`config.mk`:
```
export PLATFORM = asap7
export DESIGN_NAME = mvm_pipe_param
export DESIGN_NICKNAME = d
export VERILOG_FILES = /design/src/rtl/mvm_pkg.sv /design/src/rtl/mvm_lane_tree.sv /design/src/rtl/mvm_pipe_param.sv
export SDC_FILE = /design/constraint.sdc
export NUM_CORES = 1
export LEC_CHECK = 0
export BUFFER_PORTS_ARGS = -buffer_cell BUFx2_ASAP7_75t_R
export CORE_AREA = 2.5 2.5 27.9 40.7
export CORNER = BC
export CTS_CLUSTER_SIZE = 8
export DETAILED_ROUTE_END_ITERATION = 10
export DIE_AREA = 0 0 30.4 43.2
export PLACE_DENSITY_LB_ADDON = 0.3
export RECOVER_POWER = 100
export SETUP_SLACK_MARGIN = 5.0
export SLEW_MARGIN = 0
export SYNTH_ARGS = -nofsm -noshare
export SYNTH_HDL_FRONTEND = slang
export SYNTH_HIERARCHICAL = 1
export SYNTH_MINIMUM_KEEP_SIZE = 0
export SYNTH_SLANG_ARGS = --single-unit
```
`constraint.sdc`:
```
# times in ps, capacitances in fF
create_clock -name clk -period 530 [get_ports clk]
set_clock_uncertainty 15 [all_clocks]
set_input_delay 106 -clock clk [delete_from_list [all_inputs] [get_ports clk]]
set_output_delay 106 -clock clk [all_outputs]
set_load 1 [all_outputs]
```
`src/rtl/mvm_pkg.sv`:
```
// mvm_pkg: shared FSM state type, sizing helpers and output conversion
// for the mvm_pipe_param matrix-vector multiplier.
package mvm_pkg;

    typedef enum logic [2:0] {IDLE, LOAD_X, LOAD_A, COMPUTE, DRAIN, OUTPUT} state_t;

    function automatic int accw(input int iw, input int n);
        return 2 * iw + $clog2(n);
    endfunction

    function automatic int chunks(input int n, input int p);
        return n / p;
    endfunction

    function automatic int cw(input int v);
        return v < 2 ? 1 : $clog2(v);
    endfunction

    // Callers truncate the result to the output width; with sat set the value is clamped first.
    function automatic logic signed [63:0] sat_trunc(input logic signed [63:0] v, input int ow, input bit sat);
        logic signed [63:0] hi, lo;
        hi = (64'sd1 <<< (ow - 1)) - 64'sd1;
        lo = -(64'sd1 <<< (ow - 1));
        return !sat ? v : (v > hi ? hi : (v < lo ? lo : v));
    endfunction

endpackage

```
`src/rtl/mvm_lane_tree.sv`:
```
// mvm_lane_tree: P registered signed multipliers feeding a combinational
// log2(P)-level adder tree, padded with zero leaves up to a power of two.
module mvm_lane_tree #(
    parameter int P    = 4,
    parameter int IW   = 8,
    parameter int ACCW = 18
) (
    input  logic                   clk,
    input  logic                   reset,
    input  logic [P-1:0][IW-1:0]   a,
    input  logic [P-1:0][IW-1:0]   x,
    output logic signed [ACCW-1:0] sum
);
    localparam int LV = $clog2(P);
    localparam int P2 = 1 << LV;

    logic signed [2*IW-1:0] prod [P];

    always_ff @(posedge clk or posedge reset)
        if (reset)
            for (int j = 0; j < P; j++) prod[j] <= '0;
        else
            for (int j = 0; j < P; j++) prod[j] <= (2*IW)'($signed(a[j])) * (2*IW)'($signed(x[j]));

    genvar l, i;
    for (l = 0; l <= LV; l++) begin : g_lvl
        logic signed [ACCW-1:0] v [P2 >> l];
        for (i = 0; i < (P2 >> l); i++) begin : g_n
            if (l == 0) begin : g_leaf
                if (i < P) begin : g_p
                    assign v[i] = ACCW'(prod[i]);
                end else begin : g_z
                    assign v[i] = '0;
                end
            end else begin : g_add
                assign v[i] = g_lvl[l-1].v[2*i] + g_lvl[l-1].v[2*i+1];
            end
        end
    end

    assign sum = g_lvl[LV].v[0];

endmodule

```
`src/rtl/mvm_pipe_param.sv`:
```
// mvm_pipe_param: streaming N x N signed matrix-vector multiplier, y = A*x,
// with P MAC lanes, a three-stage issue/multiply/accumulate pipeline and serial output.
module mvm_pipe_param
    import mvm_pkg::*;
#(
    parameter int N   = 4,
    parameter int P   = 4,
    parameter int IW  = 8,
    parameter int OW  = 16,
    parameter int SAT = 0
) (
    input  logic                 clk,
    input  logic                 reset,
    input  logic                 start,
    input  logic signed [IW-1:0] data_in,
    output logic                 ready,
    output logic signed [OW-1:0] data_out,
    output logic                 out_valid,
    output logic                 done
);
    localparam int ACCW = accw(IW, N);
    localparam int CH   = chunks(N, P);
    localparam int CW   = cw(N * N);
    localparam int RW   = cw(N);
    localparam int KW   = cw(CH);

    state_t state, state_nxt;
    logic [CW-1:0] cnt;
    logic [RW-1:0] row, s1_row, s2_row;
    logic [KW-1:0] chk;
    logic chk_last, row_last, issue;
    logic s1_v, s1_first, s1_last, s2_v, s2_first, s2_last;
    logic [P-1:0][IW-1:0] s1_a, s1_x;
    logic signed [ACCW-1:0] sum, acc, acc_nxt;
    logic signed [OW-1:0] dq;
    logic signed [IW-1:0] x_mem [N];
    logic signed [IW-1:0] a_mem [N*N];
    logic signed [OW-1:0] y_mem [N];

    assign chk_last = chk == KW'(CH - 1);
    assign row_last = row == RW'(N - 1);
    assign issue    = state == COMPUTE;
    assign acc_nxt  = s2_first ? sum : acc + sum;

    always_comb begin
        state_nxt = state;
        case (state)
            IDLE:    state_nxt = start ? LOAD_X : IDLE;
            LOAD_X:  state_nxt = cnt == CW'(N - 1) ? LOAD_A : LOAD_X;
            LOAD_A:  state_nxt = cnt == CW'(N * N - 1) ? COMPUTE : LOAD_A;
            COMPUTE: state_nxt = row_last && chk_last ? DRAIN : COMPUTE;
            DRAIN:   state_nxt = !s1_v && !s2_v ? OUTPUT : DRAIN;
            OUTPUT:  state_nxt = cnt == CW'(N - 1) ? IDLE : OUTPUT;
            default: state_nxt = IDLE;
        endcase
    end

    // dq holds the last emitted element so data_out stays stable once OUTPUT ends.
    always_comb begin
        ready     = state == IDLE;
        out_valid = state == OUTPUT;
        done      = out_valid && cnt == CW'(N - 1);
        data_out  = out_valid ? y_mem[RW'(cnt)] : dq;
    end

    always_ff @(posedge clk or posedge reset)
        if (reset) begin
            state    <= IDLE;
            cnt      <= '0;
            row      <= '0;
            chk      <= '0;
            s1_v     <= 1'b0;
            s1_first <= 1'b0;
            s1_last  <= 1'b0;
            s1_row   <= '0;
            s2_v     <= 1'b0;
            s2_first <= 1'b0;
            s2_last  <= 1'b0;
            s2_row   <= '0;
            acc      <= '0;
            dq       <= '0;
        end else begin
            state    <= state_nxt;
            cnt      <= state_nxt != state ? '0 : cnt + 1'b1;
            chk      <= issue && !chk_last ? chk + 1'b1 : '0;
            row      <= issue ? row + RW'(chk_last) : '0;
            s1_v     <= issue;
            s1_first <= chk == '0;
            s1_last  <= chk_last;
            s1_row   <= row;
            s2_v     <= s1_v;
            s2_first <= s1_first;
            s2_last  <= s1_last;
            s2_row   <= s1_row;
            acc      <= s2_v ? acc_nxt : acc;
            dq       <= out_valid ? data_out : dq;
        end

    // Chunks issue in row-major order, so the issue index times P is the A address.
    always_ff @(posedge clk) begin
        if (state == LOAD_X) x_mem[RW'(cnt)] <= data_in;
        if (state == LOAD_A) a_mem[cnt] <= data_in;
        if (s2_v && s2_last) y_mem[s2_row] <= OW'(sat_trunc(64'(acc_nxt), OW, SAT != 0));
        for (int l = 0; l < P; l++) begin
            s1_a[l] <= a_mem[CW'(int'(cnt) * P + l)];
            s1_x[l] <= x_mem[RW'(int'(chk) * P + l)];
        end
    end

    mvm_lane_tree #(.P(P), .IW(IW), .ACCW(ACCW)) u_tree (
        .clk   (clk),
        .reset (reset),
        .a     (s1_a),
        .x     (s1_x),
        .sum   (sum)
    );

endmodule

```
# ---- Yosys cells after proc, flatten, opt, wreduce, memory -nomap -nowiden
# Memories as Yosys holds them, arrays and structs flattened. A register that Yosys moved wholly into a read port is not among the register bits.
# Cells that the tools add are included.
dict set report totals {
  reg_bits 116
  ramBits 224
  out_inout_bits 19
  mem_count 3
}
dict set report op_classes {
  n_addsub 13
  mul 4
  eq_ne 9
  n_mux 18
  n_bitwise 1
  reduce_logical 8
}
# name words width read_ports rd_clocked_by_memory_dff write_ports line
set mem_list {}
lappend mem_list {a_mem 16 8 4 4 1 mvm_pipe_param.sv:37} ;# logic signed [IW-1:0] a_mem [N*N];
lappend mem_list {y_mem 4 16 1 0 1 mvm_pipe_param.sv:38} ;# logic signed [OW-1:0] y_mem [N];
lappend mem_list {x_mem 4 8 4 4 1 mvm_pipe_param.sv:36} ;# logic signed [IW-1:0] x_mem [N];
# cell n
set op_table {}
lappend op_table {{multiplier 8 x 8 -> 16 bit} 4}
lappend op_table {{adder 18 bit} 2}
lappend op_table {{adder 16 x 16 -> 17 bit} 2}
lappend op_table {{2-to-1 mux 18 bit} 1}
lappend op_table {{one-hot mux 3 bit (6 select lines)} 1}
lappend op_table {{2-to-1 mux 16 bit} 1}
lappend op_table {{2-to-1 mux 1 bit} 10}
lappend op_table {{adder 4 x 1 -> 4 bit (second input constant)} 2}
lappend op_table {{adder 4 x 2 -> 4 bit (second input constant)} 2}
lappend op_table {{equality test 3 x 2 -> 1 bit (second input constant)} 2}
lappend op_table {{equality test 3 bit (second input constant)} 2}
lappend op_table {{2-to-1 mux 3 bit} 2}
lappend op_table {{logical AND 1 bit} 5}
lappend op_table {{adder 1 x 1 -> 2 bit (both inputs constant)} 2}
lappend op_table {{equality test 4 x 2 -> 1 bit (second input constant)} 1}
lappend op_table {{equality test 4 bit (second input constant)} 1}
lappend op_table {{2-to-1 mux 2 bit} 2}
lappend op_table {{2-to-1 mux 4 bit} 1}
lappend op_table {{equality test 3 x 1 -> 1 bit (second input constant)} 1}
lappend op_table {{zero test 3 bit} 1}
lappend op_table {{inequality test 3 bit} 1}
lappend op_table {{adder 1 x 2 -> 2 bit (both inputs constant)} 1}
lappend op_table {{adder 2 x 1 -> 2 bit} 1}
lappend op_table {{equality test 2 bit (second input constant)} 1}
lappend op_table {{other kinds (3)} 4}

# ---- Logic depth before layout (Yosys ltp)
dict set report logic_depth {
  ltp_word 6
  ltp_mapped 20
}

# ---- By module
# Netlist, hierarchy kept.
# module n_inst cells_each area_each_um2 seq_area_each_um2
set modules_own_cells {}
lappend modules_own_cells {mvm_pipe_param 1 1452 195.474 98.386}
lappend modules_own_cells {mvm_lane_tree 1 1562 187.105 24.261}

# ---- Worst setup path after synthesis
# OpenSTA, ideal clock, no wires.
dict set report synth_timing {
  kind {register to register}
  start {register s1_x[8] (netlist bit), read port of x_mem}
  end {register u_tree.prod (netlist bit u_tree/g_lvl[0].v[51])}
  setup_ps 14.6
  arrival_time_ps 468.7
  required_time_ps 500.4
  setup_slack_ps 31.7
  path_stages_with_launch 20
  path_buffers 1
  period_less_slack_ps 498.3
  cell_sequence {DFFHQNx1 INVx1 BUFx2 AND2x2 XNOR2x2 FAx1 XOR2x2 FAx1 NOR2x1 FAx1 INVx1 FAx1 MAJx2 OA221x2 OA22x2 MAJx2 MAJx2 MAJx2 MAJx2 OA21x2}
}
dict set report synth_via {
  elab_chain_cells 1
}
# item line
set synth_rtl {}
lappend synth_rtl {{start: declaration} mvm_pipe_param.sv:33} ;# logic [P-1:0][IW-1:0] s1_a, s1_x;
lappend synth_rtl {{multiplier 8 x 8 -> 16 bit} mvm_lane_tree.sv:23} ;# for (int j = 0; j < P; j++) prod[j] <= (2*IW)'($signed(a[j])) * (2*IW)'($signed(x[j]));
lappend synth_rtl {{end: declaration} mvm_lane_tree.sv:17} ;# logic signed [2*IW-1:0] prod [P];
# Every way passes these cells.
# A chain may end at the register's enable or synchronous reset.

# ---- Final worst setup path
dict set report layout_timing {
  start {register s1_a[11] (netlist bit), read port of a_mem}
  end {register u_tree.prod (netlist bit u_tree/g_lvl[0].v[50])}
}
dict set report layout_via {
  elab_chain_cells 1
}
# item line
set layout_rtl {}
lappend layout_rtl {{start: declaration} mvm_pipe_param.sv:33}
lappend layout_rtl {{multiplier 8 x 8 -> 16 bit} mvm_lane_tree.sv:23}
# Every way passes these cells.

==> reports/metrics.csv <==
metric,value,unit
gp weighted congestion,0.552,
top fanout value on the critical path,6,
M2 WL,2400,um
Synth Area per Inst,0.127,um2
Cells after Synth,2992,
status,finished with violations,
critical path type,register to register,
area of the multi-input gates,218,um2
clock transition at the registers of the reported paths,9,ps
required time worst endpoint,577,ps
unrepaired setup endpoints after global routing,no,
DR vias/cell,6.45,
Register-to-Register Setup Slack,24,ps
WL M3,3700,um
io pins,30,
core area,957,um2
setup violators final,0,
Max Fclk,1980,MHz
DIE AREA,1310,um2
"Slew Viols, Final",65,
reg-to-reg startpoint,s1_a[11],
crit start category,register,
DRC,0,
Ys Warns,33,
violated checks,"capacitance limit, slew limit",
"delay-heaviest family, CP",adder cells,
WP depth,18,
global-route wire length before repair,10500,um
layout cell share with drive strength beyond 1,0.333,
final hold vios,0,
hpwl dp,4950,um
routed length per instance,1.91,um
"Clk Latency, worst-skew pair",82,ps
"commonest non-fill, non-tap cell in the layout",INVx1,
most frequent cells in the layout,"539 x INVx1, 288 x DFFHQNx1, 253 x AND2x2",
Worst setup endpoint,u_tree/g_lvl[0].v[50],
Worst Reg2Reg Path Length in Cells,18,
CTS Buf Count,54,
Initial Util,0.397,
minimum clock period,506,ps
deepest clock path buffer count,3,
CP max stage cell,FAx1,
layout filler cell count,4884,
period utilisation layout,0.955,
Worst setup EP type,register,
largest net degree at the start of global routing,86,
post-route setup TNS,0,ps
port bufs,29,
H-tree depth,2,
Worst Setup SP,s1_a[11],
post-route ant nets,0,
"slowest stage delay, CP",66,ps
Root Driver,BUFx8,
clk sinks,390,
"Critical Path, Cell by Cell",INVx1 > BUFx2 > AND2x2 > FAx1 > INVx1 > FAx1 > INVx1 > FAx1 > INVx1 > FAx1 > AND2x2 > OA221x2 > OA22x2 > MAJx2 > MAJx2 > MAJx2 > MAJx2 > XNOR2x1,
Critical R2R Capture,u_tree/g_lvl[0].v[50],
FF+latch area,123,um2
worst min path class,register to register,
Synth Cell Area,380,um2
Rel. slew slack,-0.393,
Layout area overhead,6.65,%
DR WL M4,283,um
worst slew pin tran,446,ps
Max-Cap Viols,1,
row count,140,
gr usage total,0.0602,
Arrival @ worst endpoint,554,ps
routed vias,22000,
"Remaining Overflow, GRT",0,
final net count,3260,
starting DRC count in detailed routing,395,
Die Height,43.2,um
Total Wirelength,6510,um
Antenna Cells,0,
worst path bufs/invs,5,
CTS resizes,0,
Die W,30.4,um
vias in the first global route,20800,
CTS tree,done,
Top Metal Used,M5,
First-pass DRT Iterations,4,
sequential cells by signal, summed over array words and instances (netlist names), 2 cells and up:
register,cells
s1_a,32
s2_row,2
acc,5
row,2
a_mem,128
s1_x,32
dq,16
s1_row,2
state,3
cnt,4
u_tree/g_lvl.v,64
x_mem,32
y_mem,64
how the worst min path moves through the flow:
stage,start,slack (ps),cells past startpoint,endpoint
final,x_mem[3][4],12,1,s1_x[28]
after detailed placement,x_mem[0][0],16,1,s1_x[0]
after floorplan,x_mem[0][0],15,1,s1_x[0]
after global placement,x_mem[0][0],16,1,s1_x[0]
after global routing,x_mem[3][4],14,1,s1_x[28]
after CTS,x_mem[3][4],13,1,s1_x[28]
through the flow:
| step | util | setup WS, ps | area [um2] | instances | hold slack [ps] |
|---|---|---|---|---|---|
| after floorplan | - | 31.7 | 385 | 3093 | 14.8 |
| after global placement | 0.403 | 20.1 | 386 | 3325 | 15.6 |
| after detailed placement | 0.403 | 15.3 | 386 | 3325 | 15.7 |
| after CTS | 0.424 | 8.81 | 406 | 3406 | 12.6 |
| after global routing | 0.424 | 4.08 | 405 | 3410 | 14.4 |
| final | 0.424 | 23.7 | 405 | 3410 | 12.3 |
what timing repair did:
| item | CTS | global route |
|---|---|---|
| endpoints found under the setup margin | 0 | 2 |
| setup buffers | 0 | 4 |
| hold buffers | 0 | 0 |
| hold endpoints to repair | 0 | 0 |
metal layers:
layer,vias up,track usage
M1,8702,-
M2,12600,0.122
M3,569,0.144
M4,105,0.0106
M5,0,0.0102
M6,0,0
M7,-,0
worst reg2reg max path, stage delays in order, from the launching register on:
cell      delay [ps]
DFFHQNx1          36
INVx1             19
BUFx2             26
AND2x2            20
FAx1              29
INVx1             13
FAx1              34
INVx1             16
FAx1              32
INVx1             14
FAx1              67
AND2x2            32
OA221x2           24
OA22x2            22
MAJx2             22
MAJx2             22
MAJx2             21
MAJx2             21
XNOR2x1            9
final cells by class:
| class | instances | area share |
|---|---|---|
| multi-input cells | 1861 | 0.538 |
| flip-flops and latches | 390 | 0.302 |
| inverters | 542 | 0.0586 |
| clock buffers | 78 | 0.0453 |
| well taps | 351 | 0.0252 |
| repair buffers | 82 | 0.0164 |
| tie cells | 103 | 0.0111 |
| clock inverters | 3 | 0.00266 |
Power is left out: the tool's default activity adds up to more than one toggle a clock period on the data nets, which glitch-free logic cannot reach.
